===== src/rtl/fft_cu_pkg.sv =====
// Shared types, defaults and helpers for the parametrised FFT stage control unit.
package fft_cu_pkg;

  typedef enum logic [1:0] {IDLE, RUN, DRAIN} cu_state_t;

  localparam int DEF_N_POINTS = 512;
  localparam int MAX_ADDR_W   = 12;
  localparam int MAX_DLY      = 8;

  // Twiddle index: sample address scaled by the stage stride, wrapped to the frame size.
  function automatic logic [MAX_ADDR_W-1:0] tw_index(input logic [MAX_ADDR_W-1:0] addr,
                                                     input int stage,
                                                     input int addr_w);
    logic [MAX_ADDR_W-1:0] mask;
    mask = (MAX_ADDR_W'(1) << addr_w) - MAX_ADDR_W'(1);
    return (addr << stage) & mask;
  endfunction

endpackage


===== src/rtl/cu_stage_if.sv =====
// Alert-chain and datapath-control bundle between a stage control unit and its neighbours.
interface cu_stage_if
  import fft_cu_pkg::*;
#(
  parameter int ADDR_W = $clog2(DEF_N_POINTS)
);
  logic              alert_in;
  logic              clr;
  logic              bf_en;
  logic              mul_en;
  logic [ADDR_W-1:0] addr;
  logic [ADDR_W-1:0] tw_addr;
  logic              alert_out;
  logic              frame_done;
  logic              busy;
  logic [7:0]        frame_cnt;

  modport master (
    output alert_in, clr,
    input  bf_en, mul_en, addr, tw_addr, alert_out, frame_done, busy, frame_cnt
  );

  modport slave (
    input  alert_in, clr,
    output bf_en, mul_en, addr, tw_addr, alert_out, frame_done, busy, frame_cnt
  );
endinterface


===== src/rtl/cu_dly_line.sv =====
// Clearable single-bit delay line; empty flags that no enable is still in flight.
module cu_dly_line #(
  parameter int DEPTH = 1
) (
  input  logic clk,
  input  logic rstn,
  input  logic clr,
  input  logic d,
  output logic q,
  output logic empty
);
  logic [DEPTH-1:0] sr;

  // NOTE: non-blocking assignment so every stage shifts from the pre-edge value of its neighbour.
  always_ff @(posedge clk or negedge rstn) begin
    if (!rstn)    sr <= '0;
    else if (clr) sr <= '0;
    else          sr <= (sr << 1) | DEPTH'(d);
  end

  assign q     = sr[DEPTH-1];
  assign empty = ~|sr;
endmodule


===== src/rtl/cu_stage.sv =====
// FFT stage control unit: turns upstream alerts into butterfly/multiplier enables and addresses.
module cu_stage
  import fft_cu_pkg::*;
#(
  parameter int N_POINTS = DEF_N_POINTS,
  parameter int ADDR_W   = $clog2(N_POINTS),
  parameter int STAGE    = 1,
  parameter int MUL_DLY  = 1,
  parameter int OUT_DLY  = 1
) (
  input logic        clk,
  input logic        rstn,
  cu_stage_if.slave  bus
);
  localparam logic [ADDR_W-1:0] LAST = ADDR_W'(N_POINTS - 1);

  cu_state_t             state;
  logic                  bf_en;
  logic [ADDR_W-1:0]     addr;
  logic                  frame_done;
  logic                  busy;
  logic [7:0]            frame_cnt;
  logic                  mul_empty;
  logic                  out_empty;
  logic                  last_sample;
  logic [MAX_ADDR_W-1:0] tw_full;

  assign last_sample = bf_en && (addr == LAST);

  // clr wins over alert_in and suppresses the frame_done of a frame it cuts short.
  always_ff @(posedge clk or negedge rstn) begin
    if (!rstn) begin
      bf_en      <= 1'b0;
      addr       <= '0;
      frame_done <= 1'b0;
      frame_cnt  <= '0;
    end else begin
      frame_done <= 1'b0;
      if (bus.clr) begin
        bf_en <= 1'b0;
        addr  <= '0;
      end else begin
        bf_en <= bus.alert_in;
        if (bf_en) addr <= addr + ADDR_W'(1);
        if (last_sample) begin
          frame_done <= 1'b1;
          frame_cnt  <= frame_cnt + 8'd1;
        end
      end
    end
  end

  // busy is updated with the state so it tracks the registered state without extra lag.
  always_ff @(posedge clk or negedge rstn) begin
    if (!rstn) begin
      state <= IDLE;
      busy  <= 1'b0;
    end else if (bus.clr) begin
      state <= IDLE;
      busy  <= 1'b0;
    end else begin
      case (state)
        IDLE:  if (bf_en) begin
                 state <= RUN;
                 busy  <= 1'b1;
               end
        RUN:   if (last_sample) state <= DRAIN;
        DRAIN: if (bf_en) state <= RUN;
               else if (mul_empty && out_empty) begin
                 state <= IDLE;
                 busy  <= 1'b0;
               end
        default: begin
          state <= IDLE;
          busy  <= 1'b0;
        end
      endcase
    end
  end

  cu_dly_line #(.DEPTH(MUL_DLY)) u_mul_dly (
    .clk   (clk),
    .rstn  (rstn),
    .clr   (bus.clr),
    .d     (bf_en),
    .q     (bus.mul_en),
    .empty (mul_empty)
  );

  cu_dly_line #(.DEPTH(OUT_DLY)) u_out_dly (
    .clk   (clk),
    .rstn  (rstn),
    .clr   (bus.clr),
    .d     (bf_en),
    .q     (bus.alert_out),
    .empty (out_empty)
  );

  assign tw_full        = tw_index(MAX_ADDR_W'(addr), STAGE, ADDR_W);
  assign bus.tw_addr    = tw_full[ADDR_W-1:0];
  assign bus.bf_en      = bf_en;
  assign bus.addr       = addr;
  assign bus.frame_done = frame_done;
  assign bus.busy       = busy;
  assign bus.frame_cnt  = frame_cnt;
endmodule


===== src/flat_wrapper.sv =====
// flat-port wrapper written by rule: the top's interface ports become plain ports
module cu_stage_flat import fft_cu_pkg::*;
#(
  parameter int N_POINTS = DEF_N_POINTS,
  parameter int ADDR_W   = $clog2(N_POINTS),
  parameter int STAGE    = 1,
  parameter int MUL_DLY  = 1,
  parameter int OUT_DLY  = 1
)
  (clk, rstn, bus_alert_in, bus_clr, bus_bf_en, bus_mul_en, bus_addr, bus_tw_addr, bus_alert_out, bus_frame_done, bus_busy, bus_frame_cnt);
  cu_stage_if #(.ADDR_W(ADDR_W)) bus_i ();
  input logic clk;
  input logic rstn;
  input wire logic [$bits(bus_i.alert_in)-1:0] bus_alert_in;
  input wire logic [$bits(bus_i.clr)-1:0] bus_clr;
  output wire logic [$bits(bus_i.bf_en)-1:0] bus_bf_en;
  output wire logic [$bits(bus_i.mul_en)-1:0] bus_mul_en;
  output wire logic [$bits(bus_i.addr)-1:0] bus_addr;
  output wire logic [$bits(bus_i.tw_addr)-1:0] bus_tw_addr;
  output wire logic [$bits(bus_i.alert_out)-1:0] bus_alert_out;
  output wire logic [$bits(bus_i.frame_done)-1:0] bus_frame_done;
  output wire logic [$bits(bus_i.busy)-1:0] bus_busy;
  output wire logic [$bits(bus_i.frame_cnt)-1:0] bus_frame_cnt;
  assign bus_i.alert_in = bus_alert_in;
  assign bus_i.clr = bus_clr;
  assign bus_bf_en = bus_i.bf_en;
  assign bus_mul_en = bus_i.mul_en;
  assign bus_addr = bus_i.addr;
  assign bus_tw_addr = bus_i.tw_addr;
  assign bus_alert_out = bus_i.alert_out;
  assign bus_frame_done = bus_i.frame_done;
  assign bus_busy = bus_i.busy;
  assign bus_frame_cnt = bus_i.frame_cnt;
  cu_stage #(.N_POINTS(N_POINTS), .ADDR_W(ADDR_W), .STAGE(STAGE), .MUL_DLY(MUL_DLY), .OUT_DLY(OUT_DLY)) u_core (.clk(clk), .rstn(rstn), .bus(bus_i));
endmodule

===== config.mk =====
export PLATFORM = ihp-sg13g2
export DESIGN_NAME = cu_stage_flat
export DESIGN_NICKNAME = d
export VERILOG_FILES = /design/src/rtl/fft_cu_pkg.sv /design/src/rtl/cu_stage_if.sv /design/src/rtl/cu_dly_line.sv /design/src/rtl/cu_stage.sv /design/src/flat_wrapper.sv
export SDC_FILE = /design/constraint.sdc
export NUM_CORES = 1
export LEC_CHECK = 0
export ABC_AREA = 1
export BUFFER_PORTS_ARGS = -buffer_cell sg13g2_buf_4
export CORE_MARGIN = 22
export CORE_UTILIZATION = 50
export DETAILED_ROUTE_END_ITERATION = 7
export PLACE_DENSITY = 0.79
export SLEW_MARGIN = 20
export SYNTH_ARGS = -nofsm -noshare
export SYNTH_HDL_FRONTEND = slang
export SYNTH_SLANG_ARGS = --single-unit
export TNS_END_PERCENT = 10

===== constraint.sdc =====
create_clock -name clk -period 1.5 [get_ports clk]
set_input_delay 0.3 -clock clk [delete_from_list [all_inputs] [get_ports clk]]
set_output_delay 0.3 -clock clk [all_outputs]
set_load 0.02 [all_outputs]

===== ihp-sg13g2_excerpts/config.mk =====
# Some lines of ihp-sg13g2/config.mk
# The design's config.mk overrides what is set with ?=.
export DONT_USE_CELLS += \
sg13g2_lgcp_1 \
sg13g2_sighold \
sg13g2_slgcp_1 \
sg13g2_dfrbp_2
export MIN_ROUTING_LAYER    ?= Metal2
export MAX_ROUTING_LAYER    ?= Metal5

===== ihp-sg13g2_excerpts/tech.lef =====
# Some lines of ihp-sg13g2/lef/sg13g2_tech.lef
LAYER Metal1
  TYPE ROUTING ;
  DIRECTION HORIZONTAL ;
  PITCH 0.42 ;
  WIDTH 0.16 ;
END Metal1
LAYER Metal2
  TYPE ROUTING ;
  DIRECTION VERTICAL ;
  PITCH 0.48 ;
  WIDTH 0.20 ;
END Metal2
LAYER Metal3
  TYPE ROUTING ;
  DIRECTION HORIZONTAL ;
  PITCH 0.42 ;
  WIDTH 0.20 ;
END Metal3
LAYER Metal4
  TYPE ROUTING ;
  DIRECTION VERTICAL ;
  PITCH 0.48 ;
  WIDTH 0.20 ;
END Metal4
LAYER Metal5
  TYPE ROUTING ;
  DIRECTION HORIZONTAL ;
  PITCH 0.42 ;
  WIDTH 0.20 ;
END Metal5
# Some lines of ihp-sg13g2/lef/sg13g2_stdcell.lef
SITE CoreSite
  CLASS CORE ;
  SIZE 0.48 BY 3.78 ;
END CoreSite

===== ihp-sg13g2_excerpts/setRC.tcl =====
# Some lines of ihp-sg13g2/setRC.tcl
# kohm/um and pF/um, for estimates until the routed wires are extracted.
set_layer_rc -layer Metal2 -resistance 2.53519E-03 -capacitance 1.69121E-04
set_layer_rc -layer Metal3 -resistance 1.54329E-03 -capacitance 1.82832E-04
set_layer_rc -layer Metal4 -resistance 6.31424E-04 -capacitance 1.66454E-04
set_layer_rc -layer Metal5 -resistance 6.84051E-04 -capacitance 8.57431E-05
set_wire_rc -signal -resistance 2.07259E-03 -capacitance 1.73072E-04
set_wire_rc -clock -resistance 2.48603E-03 -capacitance 1.44812E-04

===== ihp-sg13g2_excerpts/cells.lib =====
/* Excerpt of the cell library that the flow read, with its values unchanged. It holds, for a
   selection of cell families, the type with the most total area after synthesis (run 1). Some cells
   of the worst setup path after synthesis (run 1) are included. Some of that path's arcs have their
   delay table, in full. Everything else is left out. */
/* ihp-sg13g2/lib/sg13g2_stdcell_typ_1p20V_25C.lib */
library (sg13g2_stdcell_typ_1p20V_25C) {
  delay_model : table_lookup;
  capacitive_load_unit (1,pf);
  leakage_power_unit : "1pW";
  time_unit : "1ns";
  voltage_unit : "1V";
  nom_temperature : 25;
  nom_voltage : 1.2;
  operating_conditions (sg13g2_stdcell_typ_1p20V_25C) {
    process : 1;
    temperature : 25;
    voltage : 1.2;
  }
  lu_table_template (TIMING_DELAY_7x7ds1) {
    variable_1 : input_net_transition;
    variable_2 : total_output_net_capacitance;
  }
  cell (sg13g2_dfrbpq_1) {
    area : 48.9888;
    cell_leakage_power : 510.516;
    pin (Q) {
      direction : "output";
      function : "IQ";
    }
    pin (CLK) {
      direction : "input";
      capacitance : 0.00276968;
    }
    pin (D) {
      direction : "input";
      capacitance : 0.00141962;
    }
    pin (RESET_B) {
      direction : "input";
      capacitance : 0.00508666;
    }
    ff (IQ,IQN) {
      clear : "RESET_B'";
      clocked_on : "CLK";
      next_state : "D";
    }
  }
  cell (sg13g2_inv_2) {
    area : 7.2576;
    pin (Y) {
      direction : "output";
      function : "!(A)";
      timing () {
        related_pin : "A";
        timing_sense : negative_unate;
        timing_type : combinational;
        cell_rise (TIMING_DELAY_7x7ds1) {
          index_1 ("0.0186, 0.0966, 0.174, 0.3294, 0.6408, 1.263, 2.5074");
          index_2 ("0.001, 0.0468, 0.078, 0.1296, 0.216, 0.36, 0.6");
          values ( \
            "0.0178818, 0.0843021, 0.127549, 0.198992, 0.318416, 0.517816, 0.849262", \
            "0.0336635, 0.126716, 0.171697, 0.243441, 0.362913, 0.562381, 0.893961", \
            "0.0413265, 0.160105, 0.210484, 0.285225, 0.40538, 0.604393, 0.936297", \
            "0.0504743, 0.212087, 0.275556, 0.362528, 0.490817, 0.692684, 1.02415", \
            "0.0607632, 0.287058, 0.372857, 0.486796, 0.641531, 0.862875, 1.20346", \
            "0.0707555, 0.383972, 0.507, 0.661913, 0.86813, 1.14253, 1.5285", \
            "0.0768273, 0.504002, 0.678295, 0.903117, 1.18919, 1.56176, 2.05379" \
          );
        }
      }
    }
    pin (A) {
      direction : "input";
      capacitance : 0.00567488;
    }
  }
  cell (sg13g2_nand2_1) {
    area : 7.2576;
    cell_leakage_power : 81.2456;
    pin (Y) {
      direction : "output";
      function : "!(A*B)";
    }
    pin (A) {
      direction : "input";
      capacitance : 0.00288593;
    }
    pin (B) {
      direction : "input";
      capacitance : 0.00297812;
    }
  }
  cell (sg13g2_nand4_1) {
    area : 10.8864;
    pin (Y) {
      direction : "output";
      function : "!(A*B*C*D)";
      timing () {
        related_pin : "A";
        timing_sense : negative_unate;
        timing_type : combinational;
        cell_fall (TIMING_DELAY_7x7ds1) {
          index_1 ("0.0186, 0.0966, 0.174, 0.3294, 0.6408, 1.263, 2.5074");
          index_2 ("0.001, 0.0234, 0.039, 0.0648, 0.108, 0.18, 0.3");
          values ( \
            "0.0571422, 0.23621, 0.358715, 0.560983, 0.899797, 1.46363, 2.40448", \
            "0.0832838, 0.269501, 0.392465, 0.595222, 0.934148, 1.49842, 2.43911", \
            "0.101703, 0.302745, 0.426483, 0.629321, 0.968394, 1.53301, 2.47339", \
            "0.128065, 0.362824, 0.492718, 0.69756, 1.03638, 1.60097, 2.54196", \
            "0.166688, 0.458366, 0.607765, 0.829731, 1.17673, 1.74079, 2.68016", \
            "0.222943, 0.598115, 0.783269, 1.04512, 1.43144, 2.02012, 2.9652", \
            "0.306275, 0.798252, 1.03454, 1.36326, 1.83016, 2.50546, 3.51282" \
          );
        }
      }
    }
    pin (A) {
      direction : "input";
      capacitance : 0.00287103;
    }
    pin (B) {
      direction : "input";
      capacitance : 0.00301034;
    }
    pin (C) {
      direction : "input";
      capacitance : 0.00302907;
    }
    pin (D) {
      direction : "input";
      capacitance : 0.00299934;
    }
  }
  cell (sg13g2_nor3_1) {
    area : 9.072;
    cell_leakage_power : 95.0841;
    pin (Y) {
      direction : "output";
      function : "!(A+B+C)";
    }
    pin (A) {
      direction : "input";
      capacitance : 0.00301098;
    }
    pin (B) {
      direction : "input";
      capacitance : 0.00302226;
    }
    pin (C) {
      direction : "input";
      capacitance : 0.00289876;
    }
  }
  cell (sg13g2_xnor2_1) {
    area : 14.5152;
    cell_leakage_power : 194.767;
    pin (Y) {
      direction : "output";
      function : "!(A^B)";
    }
    pin (A) {
      direction : "input";
      capacitance : 0.00562179;
    }
    pin (B) {
      direction : "input";
      capacitance : 0.00508831;
    }
  }
}

Word level (Yosys, flattened, before mapping)
Index checks and enable logic that the tools add are counted.
- word-level logic and storage cells: 42
- RAM bits: 0
- input bits: 4
- bits in read-only memories: 0
- bits in latches: 0
- flip-flop bits (word level): 23
- memories: 0
- output and inout port bits: 31
- muxes and demuxes: 17
- multiply operators: 0
- magnitude comparators: 0
- add/sub/neg operators: 2
- divide/modulo/power cells: 0
- bitwise gates (word level): 1
- shift operators: 0
- equal/unequal tests: 9
- reductions and logical operators: 6
- operators by type and width (operator ; number):
    2-to-1 mux 9 bit ; 2
    2-to-1 mux 2 bit ; 5
    adder 9 x 1 -> 9 bit, second input constant ; 1
    equality test 9 bit, second input constant ; 1
    adder 8 x 1 -> 8 bit, second input constant ; 1
    2-to-1 mux 1 bit ; 8
    != test 3 x 2 -> 1 bit, second input constant ; 2
    != test 3 bit, second input constant ; 2
    one-hot mux 2 bit (3 select lines) ; 1
    != test 4 x 3 -> 1 bit, second input constant ; 1
    AND reduction 4 bit ; 1
    one-hot mux 1 bit (3 select lines) ; 1
    AND reduction 3 bit ; 1
    equality test 2 x 1 -> 1 bit, second input constant ; 1
    equality test 2 bit, second input constant ; 1
    logical NOT 2 bit ; 1
    != test 2 bit, second input constant ; 1
    AND reduction 2 bit ; 1
    nonzero test 2 bit ; 1
    logical AND 1 bit ; 1
    inverter 1 bit ; 1

Logic depth before layout (Yosys ltp)
Gate-level depths: netlist (run 1).
- word-level depth: 5
- mapped depth: 8
- depth with buffers taken out: 8

By module
From an unflattened synthesis (run 1), not the netlist that was laid out.
- cell total of the unflattened synthesis: 152
- area total of the unflattened synthesis: 2191.8 um^2
- modules (own cells, without submodules) (module ; seq. area each (um^2) ; area an instance (um^2) ; cells an instance ; times used):
    cu_stage ; 1077.8 ; 2046.6 ; 144 ; 1
    cu_dly_line ; 49.0 ; 72.6 ; 4 ; 2

Least setup slack after synthesis (run 1)
Ideal clock, no wire load.
- path kind: register to register
- start: register u_core.addr[0] (netlist: u_core.bus.addr[0])
- end: register u_core.state[1]
- buffers on the path: 0
- cell stages (with the launch flop): 9
- data required time: 1.383 ns
- setup time: 0.117 ns
- arrival time: 1.004 ns
- slack: 0.380 ns
- cells stage by stage: dfrbpq_1 > nand3_1 > nor3_2 > nand4_1 > inv_2 > nand2_2 > inv_4 > nand2_1 > nand2_1
- cells in the longest elaborated chain, start to end: 4
- RTL lines (element ; line ; text):
    start, declared ; cu_stage.sv:19 ; logic [ADDR_W-1:0] addr;
    start signal, assigned ; cu_stage.sv:44 ; if (bf_en) addr <= addr + ADDR_W'(1);
    equality test 9 bit ; cu_stage.sv:28 ; assign last_sample = bf_en && (addr == LAST);
    logical AND 1 bit ; cu_stage.sv:28 ;
    != test 3 x 2 -> 1 bit (no source line) ; n/a ;
    AND reduction 3 bit (no source line) ; n/a ;
    end signal, assigned ; cu_stage.sv:56 ; state <= IDLE;
    end signal, assigned ; cu_stage.sv:59 ; state <= IDLE;
    end signal, assigned ; cu_stage.sv:64 ; state <= RUN;
    end, declared ; cu_stage.sv:17 ; cu_state_t state;
Every way passes these cells.
A chain may end at the register's enable or synchronous reset.

Worst setup path after layout (run 1)
- start: register u_core.addr[0] (netlist: u_core.bus.addr[0])
- end: register u_core.frame_cnt[3] (netlist: u_core.bus.frame_cnt[3])
- cells in the longest elaborated chain, start to end: 3
- RTL lines (element ; line ; text):
    equality test 9 bit ; cu_stage.sv:28 ;
    logical AND 1 bit ; cu_stage.sv:28 ;
    AND reduction 2 bit (no source line) ; n/a ;
    end signal, assigned ; cu_stage.sv:47 ; frame_cnt <= frame_cnt + 8'd1;
    end, declared ; cu_stage.sv:22 ; logic [7:0] frame_cnt;
Every way passes these cells.

The excerpt's cells in the synthesized netlist (run 1)
- instances and area (library cell ; number ; total area (um^2)):
    dfrbpq_1 ; 23 ; 1126.7
    nand2_1 ; 38 ; 275.8
    xnor2_1 ; 6 ; 87.1
    nor3_1 ; 9 ; 81.6
    inv_2 ; 2 ; 14.5
    nand4_1 ; 1 ; 10.9
    types not in the excerpt (17) ; 67 ; 557.0
    all cells ; 146 ; 2153.7

Slew, load and delay along the worst setup path after synthesis (run 1)
Ideal clock, no wire load.
- path kind: register to register
- clock arrival at the launching flip-flop: 0.0000 ns
- arc by arc (library cell ; pins ; transitions ; slew at the input (ns) ; output load (pF) ; cell delay (ns) ; arrival at the output (ns)):
    dfrbpq_1 ; CLK to Q ; rise to rise ; 0.0000 ; 0.0344 ; 0.2431 ; 0.2431
    nand3_1 ; B to Y ; rise to fall ; 0.1473 ; 0.0138 ; 0.1781 ; 0.4212
    nor3_2 ; C to Y ; fall to rise ; 0.1504 ; 0.0058 ; 0.1031 ; 0.5243
    nand4_1 ; A to Y ; rise to fall ; 0.0926 ; 0.0116 ; 0.1696 ; 0.6940
    inv_2 ; A to Y ; fall to rise ; 0.1683 ; 0.0057 ; 0.0527 ; 0.7467
    nand2_2 ; A to Y ; rise to fall ; 0.0438 ; 0.0360 ; 0.1166 ; 0.8632
    inv_4 ; A to Y ; fall to rise ; 0.1191 ; 0.0248 ; 0.0597 ; 0.9230
    nand2_1 ; A to Y ; rise to fall ; 0.0491 ; 0.0029 ; 0.0475 ; 0.9704
    nand2_1 ; B to Y ; fall to rise ; 0.0351 ; 0.0014 ; 0.0332 ; 1.0036
- arrival time: 1.0036 ns
- data required time: 1.3835 ns
- slack: 0.3799 ns

==> results.tsv, run 1 <==
metric	value	unit
status	finished clean	
n_taps	0	
CTS Buffer Depth	2	
arrival time worst endpoint	1.39	ns
pins over their fanout limit	0	
Seq. cell area	0.001127	mm^2
I/O Buffers	33	
Worst slew margin	91.10	%
CTS root buffer	buf_2	
net count after synthesis	150	
DIE AREA	0.01202	mm^2
final slew viol count	0	
Reg2Reg Depth	9	
vias	1039	
CP Max Fanout	8	
Int Pwr	962.4	uW
hold path depth	2	
Fin Hold WS	0.2500	ns
wl on Metal2	2.250	mm
Pleak	116.2	nW
CTS tree	done	
CP Launch Type	register	
# H-tree levels	2	
Final Hold Vio Count	0	
#FFs+latches synth	23	
sequential power share	74.8	%
Worst EP required	1.58	ns
synthesis-to-finish area growth	22.58	%
vias in the first global route	1034	
switching part of the total	16.49	%
Final #Nets	185	
unrepaired setup endpoints after global routing	false	
warnings from Yosys	1	
Sink Count	23	
worst clock skew	0.001644	ns
Starting Density	51.34	%
CP Capture Type	register	
Die Ht	109.6	um
PwrDens	436.6	mW/mm^2
final WL	4.210	mm
post-DP HPWL	3.455	mm
Core Area	0.004195	mm^2
# hold bufs at CTS	0	
Rows	17	
layout filler cell count	213	
DR WL/cell	23.39	um
total negative slack	0	ns
Clock Latency Late Sink	0.19	ns
pin count of the biggest net entering global routing	9	
initial antenna violation count	0	
post-synthesis cell type count	23	
total grt overflow	0	
highest signal layer in the routed design	Metal4	
syn_area_per_cell	14.75	um^2
VDD IR max	0.005514	V
drt first pass iters	4	
Syn Inst Count	146	
register area share after synthesis	52.32	%
DR iter-0 viols	63	
Logic pwr share	8.9	%
Metal3 Wirelength	1.821	mm
most frequent cells in the layout	38 x nand2_1, 33 x buf_4, 23 x dfrbpq_1	
first-pass GRT wire length	6.926	mm
antenna viol nets, final	0	
Remaining DRCs	0	
Multi-input gate area	829.2	um^2
fmax	760.5	MHz
Via density	5.772	
worst hold path class	input port to register	
clock network power share	16.3	%
share of layout cells above drive strength 1	23.89	%
CTS buffer count	5	
NetSw	190.1	uW
Period Utilization, post-route	87.66	%
DIE WIDTH	109.6	um
Setup Crit Path Kind	register to register	
Metal4 wire len	138	um
clock transition at the registers of the reported paths	0.06	ns
GPL Wtd Cong	0.5522	
commonest non-fill, non-tap cell in the layout	nand2_1	
Max Cap Viol	0	
post-cts resize count	0	
Slew @ Worst Pin	0.2231	ns
Final Critical Period	1.315	ns
Synth Cell Area	0.002154	mm^2
total global routing track utilization	5.275	%
IO Pins	35	
antenna cell count	0	
setup bufs post-CTS	0	
Final setup viols	0	
==> state kept, by name, indices dropped and copies added (netlist names) <==
name / count
u_core.bus.frame_done: 1
u_core.bus.frame_cnt: 8
u_core.bus.busy: 1
u_core.u_mul_dly.q: 1
u_core.bus.bf_en: 1
u_core.state: 2
u_core.bus.addr: 9
==> Yosys cell counts <==
master,n,area [um^2]
nor3_2,1,16.33
nor4_1,1,10.89
nand3_1,7,63.50
nor2_1,9,65.32
nor3_1,9,81.65
and2_1,1,9.072
buf_1,11,79.83
o21ai_1,8,72.58
nand2_1,38,275.8
a22oi_1,1,10.85
xor2_1,2,29.03
inv_2,2,14.52
inv_1,13,70.76
nand2_2,1,10.89
nor2b_1,4,36.29
dfrbpq_1,23,1127
a21oi_1,4,36.29
tielo,1,7.258
buf_4,1,14.52
xnor2_1,6,87.09
and3_1,1,12.70
inv_4,1,10.89
nand4_1,1,10.89
==> final cells by class <==
type / instances / area share, %
Clock inverter: 1 / 0.2062
Inverter: 16 / 3.643
Sequential cell: 23 / 42.68
Clock buffer: 5 / 1.718
Timing Repair Buffer: 40 / 20.07
Multi-Input combinational cell: 94 / 31.41
Tie cell: 1 / 0.2749
==> power by group through the flow <==
stage                     registers (mW)  logic, mW  clock network (mW)
after floorplan                    0.883     0.0521                   0
after global placement             0.876      0.100                   0
after detailed placement           0.877      0.103                   0
after CTS                          0.861      0.104               0.196
after global routing               0.861      0.115               0.216
final                              0.862      0.103               0.188
==> per-stage QoR <==
| stage | util (%) | power (mW) | worst slack, ns | cells | area [um^2] |
|---|---|---|---|---|---|
| 2_1_floorplan | - | 0.9347 | 0.3799 | 146 | 2154 |
| 5_1_grt | 62.93 | 1.192 | 0.05991 | 180 | 2640 |
| 4_1_cts | 62.93 | 1.161 | 0.1984 | 180 | 2640 |
| 3_5_place_dp | 61.72 | 0.9804 | 0.2324 | 174 | 2589 |
| 3_3_place_gp | 61.72 | 0.9769 | 0.2764 | 174 | 2589 |
| 6_report | 62.93 | 1.153 | 0.1851 | 180 | 2640 |
==> critical path, stage by stage (launching register included) <==
cell,delay (ns)
dfrbpq_1,0.26
nand3_1,0.20
nor3_2,0.12
nand4_1,0.20
inv_2,0.06
nand2_2,0.07
inv_4,0.03
buf_1,0.14
nand2_1,0.07
nand2_1,0.05
==> worst paths after layout <==
path                                                            end  slack [ns]                      startpoint
worst max-delay path            u_core.bus.frame_cnt[3]$_DFFE_PN0P_        0.19  u_core.bus.addr[0]$_DFFE_PN0P_
worst min-delay path                     u_core.bus.bf_en$_DFF_PN0_        0.25                    bus_alert_in
worst max register to register  u_core.bus.frame_cnt[3]$_DFFE_PN0P_        0.19  u_core.bus.addr[0]$_DFFE_PN0P_
worst min register to register          u_core.bus.busy$_DFFE_PN0P_        0.30     u_core.bus.busy$_DFFE_PN0P_
max in group asynchronous            u_core.bus.addr[8]$_DFFE_PN0P_        0.91                            rstn
min in group asynchronous       u_core.bus.frame_cnt[7]$_DFFE_PN0P_        0.30                            rstn
==> logic make-up after synthesis <==
logic type,count (synthesis),share of synthesized area (%)
AO/OA/AOI/OAI,13,5.559
XOR/XNOR,8,5.392
buffers and inverters,28,8.846
flip-flops,23,52.32
other,1,0.3370
AND/OR/NAND/NOR,73,27.55
==> metal layers <==
| layer | up-vias | GRT usage (%) |
|---|---|---|
| Metal5 | - | 0 |
| Metal4 | 0 | 0 |
| Metal3 | 35 | 8.031 |
| Metal2 | 466 | 13.81 |
| Metal1 | 538 | - |
No activity file was read; power rests on OpenSTA's default activity.
==> run 2: changes to the inputs <==
--- a/config.mk
+++ b/config.mk
@@ -5,12 +5,11 @@
 export SDC_FILE = /design/constraint.sdc
 export NUM_CORES = 1
 export LEC_CHECK = 0
-export ABC_AREA = 1
 export BUFFER_PORTS_ARGS = -buffer_cell sg13g2_buf_4
 export CORE_MARGIN = 22
 export CORE_UTILIZATION = 50
 export DETAILED_ROUTE_END_ITERATION = 7
-export PLACE_DENSITY = 0.79
+export PLACE_DENSITY = 0.81
 export SLEW_MARGIN = 20
 export SYNTH_ARGS = -nofsm -noshare
 export SYNTH_HDL_FRONTEND = slang
==> run 2 against run 1 <==
Effect of this change: utilization up 1.9 points; via count decreased by 26%; first-iteration DRC count fell by 48%; sequential power is 2.3% lower; global-route usage shrank 0.65 points; design area decreased by 8.0%; fmax shrank 5.3%; non-clock buffer count unchanged; setup slack got worse by 0.073 ns; critical endpoint is now u_core.state[1]$_DFFE_PN0P_; largest cell class unchanged; largest power group unchanged; highest routed layer unchanged.
==> results.tsv, run 2 <==
metric	value	unit	change
Largest register FFs	9		unchanged
Post-DP Area	0.002379	mm^2	-8.1%
CTS tree	done		
most frequent cell after synthesis	dfrbpq_1		
Final Critical Period	1.388	ns	+0.07341 ns
Syn Inst Count	105		-28%
Core Area	0.003745	mm^2	-11%
Worst slew margin	86.29	%	-4.8 points
most frequent cells in the layout	34 x buf_4, 23 x dfrbpq_1, 12 x xnor2_1		
pins over their fanout limit	0		unchanged
Worst Path Buf+Inv	1		-2
warnings from Yosys	1		unchanged
slowest stage cell, crit path	nor4_2		
status	finished clean		
Cell Chain, Critical Path	nand4_1 -> nor4_2 -> buf_1 -> nand4_1 -> a21oi_1		
DIE AREA	0.01131	mm^2	-5.9%
CP Capture Type	register		
synthesis-to-finish area growth	24.91	%	
Max Cap Viol	0		unchanged
worst clock skew	0.009272	ns	+0.007629 ns
first-pass GRT wire length	5.493	mm	-21%
n_taps	0		unchanged
# H-tree levels	2		unchanged
GPL Wtd Cong	0.5268		-4.6%
pin count of the biggest net entering global routing	9		unchanged
Sink Count	23		unchanged
Remaining DRCs	0		unchanged
total grt overflow	0		unchanged
I/O Buffers	33		unchanged
Die Ht	106.4	um	-3.0%
share of layout cells above drive strength 1	29.50	%	+5.6 points
Max stage delay on crit path	0.35	ns	+0.09 ns
initial antenna violation count	0		unchanged
Synth Cell Area	0.001945	mm^2	-9.7%
DR WL/cell	25.68	um	+9.8%
setup bufs post-CTS	0		unchanged
syn_area_per_cell	18.52	um^2	+26%
commonest non-fill, non-tap cell in the layout	buf_4		
#FFs+latches synth	23		unchanged
antenna cell count	0		unchanged
reg2reg end	u_core.state[1]$_DFFE_PN0P_		
CTS Buffer Depth	2		unchanged
complex-gate fraction of the synthesized area	3.451	%	-2.1 points
net count after synthesis	109		-27%
final slew viol count	0		unchanged
crit path capture	u_core.state[1]$_DFFE_PN0P_		
clock transition at the registers of the reported paths	0.06	ns	about the same
CP Launch Type	register		
Power Total	1.084	mW	-6.0%
Post-synth top flop	dfrbpq_1		
register area share after synthesis	57.93	%	+5.6 points
Final #Nets	144		-22%
Cells after DPL	133		-24%
Biggest register	u_core.bus.addr		
Setup WS post-layout	0.1117	ns	-0.07341 ns
Reg2Reg Depth	5		-4
Post-synth top cells	23 x dfrbpq_1, 12 x xnor2_1, 11 x buf_1		
PwrDens	446.2	mW/mm^2	+2.2%
worst slack, placed	0.1449	ns	-0.08755 ns
CTS root buffer	buf_2		
Fin Hold WS	0.2581	ns	+0.008126 ns
post-cts resize count	0		unchanged
design area	0.002429	mm^2	-8.0%
main combinational cell family by area after synthesis	simple AND/OR/NAND/NOR gates		
Period Utilization, post-route	92.55	%	+4.9 points
Synth area leaders	dfrbpq_1 58%, xnor2_1 9.0%, buf_1 4.1%		
fin util	64.87	%	+1.9 points
total negative slack	0	ns	unchanged
post-DP HPWL	2.848	mm	-18%
Largest regs	u_core.bus.addr x9, u_core.bus.frame_cnt x8, u_core.state x2		
Worst EP required	1.56	ns	-0.02 ns
Via density	5.540		-4.0%
Final setup viols	0		unchanged
vias in the first global route	815		-21%
reg-to-reg startpoint	u_core.bus.addr[0]$_DFFE_PN0P_		
Clock Latency Late Sink	0.19	ns	about the same
Slew @ Worst Pin	0.3439	ns	+0.1207 ns
IO Pins	35		unchanged
delay-heaviest family, CP	simple AND/OR/NAND/NOR gates		
Worst path depth	5		-4
VDD IR max	0.007026	V	+27%
Simple-Gate Fraction of Synth Area	19.87	%	-7.7 points
DR iter-0 viols	33		-48%
Pleak	98.98	nW	-15%
total global routing track utilization	4.630	%	-0.65 points
Setup Crit Path Kind	register to register		
post-synth top area share	57.93	%	+5.6 points
DIE WIDTH	106.4	um	-3.0%
post-synthesis xor/xnor area fraction	11.94	%	+6.5 points
antenna viol nets, final	0		unchanged
vias	770		-26%
final WL	3.570	mm	-15%
# hold bufs at CTS	0		unchanged
CP Max Fanout	8		unchanged
Final Hold Vio Count	0		unchanged
Post-Layout Cell Count	139		-23%
fmax	720.3	MHz	-5.3%
Synth area leader	dfrbpq_1		
r2r setup slk	0.11	ns	-0.07 ns
drt first pass iters	3		-1
worst hold path class	input port to register		
CTS buffer count	5		unchanged
arrival time worst endpoint	1.45	ns	+0.06 ns
CP dominant cell by count	nand4_1		
post-synthesis mux area share	0	%	unchanged
CP startpoint	u_core.bus.addr[0]$_DFFE_PN0P_		
unrepaired setup endpoints after global routing	false		
post-synthesis cell type count	21		-8.7%
Starting Density	51.94	%	+0.60 points
Rows	16		-1
run 2: layout make-up:
class,instances,area [um^2]
fill,183,1315
sequential,23,1127
multi-input combinational,65,685.8
timing repair buffer,40,537.1
clock buffer,5,45.36
inverter,4,21.77
tie,1,7.258
clock inverter,1,5.443
run 2: report_power, final:
part           switching (mW)  total, mW  internal (mW)
combinational          0.0302     0.0565         0.0263
clock                   0.117      0.186         0.0687
sequential            0.00796      0.842          0.834
run 2: logic make-up after synthesis:
family                    Yosys count
AOI/OAI and AO/OA                   7
DFF                                23
other                               1
buffers and inverters              16
xor gates and xnor gates           16
and+or+nand+nor                    42
run 2: worst min path at each step:
| stage | startpoint | endpoint | depth (start not counted) |
|---|---|---|---|
| finish | bus_alert_in | u_core.bus.bf_en$_DFF_PN0_ | 2 |
| global placement | u_core.bus.frame_cnt[7]$_DFFE_PN0P_ | u_core.bus.frame_cnt[7]$_DFFE_PN0P_ | 1 |
| CTS | bus_alert_in | u_core.bus.bf_en$_DFF_PN0_ | 2 |
| global route | bus_alert_in | u_core.bus.bf_en$_DFF_PN0_ | 2 |
| detailed placement | u_core.bus.frame_cnt[7]$_DFFE_PN0P_ | u_core.bus.frame_cnt[7]$_DFFE_PN0P_ | 1 |
| floorplan | u_core.state[0]$_DFFE_PN0P_ | u_core.state[1]$_DFFE_PN0P_ | 2 |
run 2: per-layer routing:
| metal | GRT usage (%) | wire (um) | vias to the layer above |
|---|---|---|---|
| Metal5 | 0 | 0 | - |
| Metal4 | 0 | 31 | 0 |
| Metal3 | 6.949 | 1562 | 4 |
| Metal2 | 12.30 | 1976 | 342 |
| Metal1 | - | - | 424 |
==> run 3: changes to the inputs <==
--- a/config.mk
+++ b/config.mk
@@ -6,7 +6,8 @@
 export NUM_CORES = 1
 export LEC_CHECK = 0
 export BUFFER_PORTS_ARGS = -buffer_cell sg13g2_buf_4
-export CORE_MARGIN = 22
+export CAP_MARGIN = 40
+export CORE_MARGIN = 20
 export CORE_UTILIZATION = 50
 export DETAILED_ROUTE_END_ITERATION = 7
 export PLACE_DENSITY = 0.81
==> run 3 against run 2 <==
Effect of this change: final cell count is 2.2% higher; register-to-register slack better by 0.14 ns; global-route usage is 0.33 points higher; combinational power is 2% lower; routed wire length is 0.45% lower; sequential share of layout area is 0.31 points lower; flip-flop and latch count stayed put; design area is 0.67% higher; largest cell class unchanged.
==> results.tsv, run 3 (synthesis gave the netlist of run 2 again) <==
metric	value	unit	change
Max stage delay on crit path	0.27	ns	-0.08 ns
Worst EP required	1.58	ns	+0.02 ns
Biggest register	u_core.bus.addr		
switching part of the total	15.07	%	+0.73 points
DIE WIDTH	102.4	um	-3.8%
# H-tree levels	2		unchanged
CP Launch Type	register		
Final Hold Vio Count	0		unchanged
post-cts resize count	0		unchanged
total negative slack	0	ns	unchanged
clock network power share	17.9	%	+0.7 points
antenna viol nets, final	0		unchanged
reg2reg end	u_core.state[1]$_DFFE_PN0P_		
CTS root buffer	buf_2		
Slew @ Worst Pin	0.2423	ns	-0.1015 ns
Int Pwr	927.1	uW	-0.15%
Fin Hold WS	0.2362	ns	-0.02197 ns
Setup Crit Path Kind	register to register		
Die Ht	102.4	um	-3.8%
Max Cap Viol	0		unchanged
initial antenna violation count	0		unchanged
Metal4 wire len	59	um	+90%
CTS Buffer Depth	2		unchanged
total grt overflow	0		unchanged
CP startpoint	u_core.bus.addr[0]$_DFFE_PN0P_		
Clock Latency Late Sink	0.20	ns	about the same
CTS buffer count	5		unchanged
Rows	15		-1
GPL Wtd Cong	0.5246		-0.42%
NetSw	164.5	uW	+5.9%
reg-to-reg startpoint	u_core.bus.addr[0]$_DFFE_PN0P_		
Largest regs	u_core.bus.addr x9, u_core.bus.frame_cnt x8, u_core.state x2		
DR WL/cell	25.03	um	-2.6%
worst hold path class	input port to register		
# hold bufs at CTS	0		unchanged
clock transition at the registers of the reported paths	0.07	ns	about the same
arrival time worst endpoint	1.33	ns	-0.12 ns
r2r setup slk	0.25	ns	+0.14 ns
antenna cell count	0		unchanged
DR iter-0 viols	26		-21%
wl on Metal2	1.952	mm	-1.2%
Final setup viols	0		unchanged
share of layout cells above drive strength 1	28.87	%	-0.62 points
CTS tree	done		
post-DP HPWL	2.827	mm	-0.77%
CP Max Fanout	7		-1
Remaining DRCs	0		unchanged
worst clock skew	0.008699	ns	-0.0005734 ns
final slew viol count	0		unchanged
PwrDens	446.3	mW/mm^2	about the same
Starting Density	55.40	%	+3.5 points
worst slack, placed	0.1476	ns	+0.002717 ns
Pleak	82.17	nW	-17%
Largest register FFs	9		unchanged
DIE AREA	0.01048	mm^2	-7.4%
pin count of the biggest net entering global routing	9		unchanged
Final Critical Period	1.253	ns	-0.1355 ns
fin util	69.66	%	+4.8 points
Setup WS post-layout	0.2472	ns	+0.1355 ns
CP Capture Type	register		
sequential power share	77.0	%	-0.6 points
vias in the first global route	841		+3.2%
commonest non-fill, non-tap cell in the layout	buf_4		
unrepaired setup endpoints after global routing	false		
CP dominant cell by count	nand4_1		
vias	812		+5.5%
Final #Nets	147		+2.1%
status	finished clean		
setup bufs post-CTS	0		unchanged
Reg2Reg Depth	6		+1
slowest stage cell, crit path	dfrbpq_1		
Period Utilization, post-route	83.52	%	-9.0 points
Cell Chain, Critical Path	nand4_1 -> nor4_2 -> buf_2 -> buf_1 -> nand4_1 -> a21oi_1		
drt first pass iters	4		+1
pins over their fanout limit	0		unchanged
Sink Count	23		unchanged
fmax	798.2	MHz	+11%
Metal3 Wirelength	1.542	mm	-1.3%
IO Pins	35		unchanged
most frequent cells in the layout	33 x buf_4, 23 x dfrbpq_1, 12 x xnor2_1		
n_taps	0		unchanged
Logic pwr share	5.1	%	about the same
crit path capture	u_core.state[1]$_DFFE_PN0P_		
first-pass GRT wire length	5.616	mm	+2.2%
Core Area	0.003511	mm^2	-6.3%
I/O Buffers	33		unchanged
final WL	3.554	mm	-0.45%
VDD IR max	0.003754	V	-47%
Worst slew margin	90.34	%	+4.0 points
synthesis-to-finish area growth	25.75	%	
Via density	5.718		+3.2%
total global routing track utilization	4.961	%	+0.33 points
-- run 3: cell types whose count changed in the layout (fill, tap and decap cells not counted), sizes merged --
cell / delta
buf: +3
-- run 3: worst max-delay path: cells and delay by family, from the launching register on --
family / cells / cell delay, ns
compound gates: 1 / 0.09
buf+inv: 2 / 0.25
flops: 1 / 0.27
simple gates: 3 / 0.51
-- run 3: final cells by class --
type,count,area [um^2]
multi-input cells,65,685.8
flip-flops and latches,23,1127
clock buffers,5,45.36
inverters,4,21.77
repair buffers,43,553.4
tie cells,1,7.258
clock inverters,1,5.443
fillers,173,1065
-- run 3: metal layers --
layer	track usage [%]	up-vias	share of wire [%]
Metal1	-	428	-
Metal2	12.80	374	55
Metal3	7.592	10	43
Metal4	0.1372	0	1.7
Metal5	0	-	0
-- run 3: worst min-delay path by stage --
stage                                        start                             endpoint  cells after the start
3_3_place_gp   u_core.bus.frame_cnt[7]$_DFFE_PN0P_  u_core.bus.frame_cnt[7]$_DFFE_PN0P_                      1
6_report                              bus_alert_in           u_core.bus.bf_en$_DFF_PN0_                      2
2_1_floorplan          u_core.state[0]$_DFFE_PN0P_          u_core.state[1]$_DFFE_PN0P_                      2
4_1_cts                               bus_alert_in           u_core.bus.bf_en$_DFF_PN0_                      2
3_5_place_dp   u_core.bus.frame_cnt[7]$_DFFE_PN0P_  u_core.bus.frame_cnt[7]$_DFFE_PN0P_                      1
5_1_grt                               bus_alert_in           u_core.bus.bf_en$_DFF_PN0_                      2
-- run 3: through the flow --
stage	cells	cell area [um^2]	power, mW
after global routing	142	2446	1.120
after CTS	139	2422	1.096
final	142	2446	1.092
after global placement	133	2371	0.9103
after floorplan	105	1945	0.8823
after detailed placement	133	2371	0.9125
-- run 3: power groups by stage --
stage                     Clock (mW)  Sequential (mW)  Combinational [mW]
after CTS                      0.200            0.840              0.0565
after global placement             0            0.855              0.0551
final                          0.196            0.840              0.0555
after global routing           0.220            0.839              0.0601
after detailed placement           0            0.856              0.0562
after floorplan                    0            0.859              0.0229
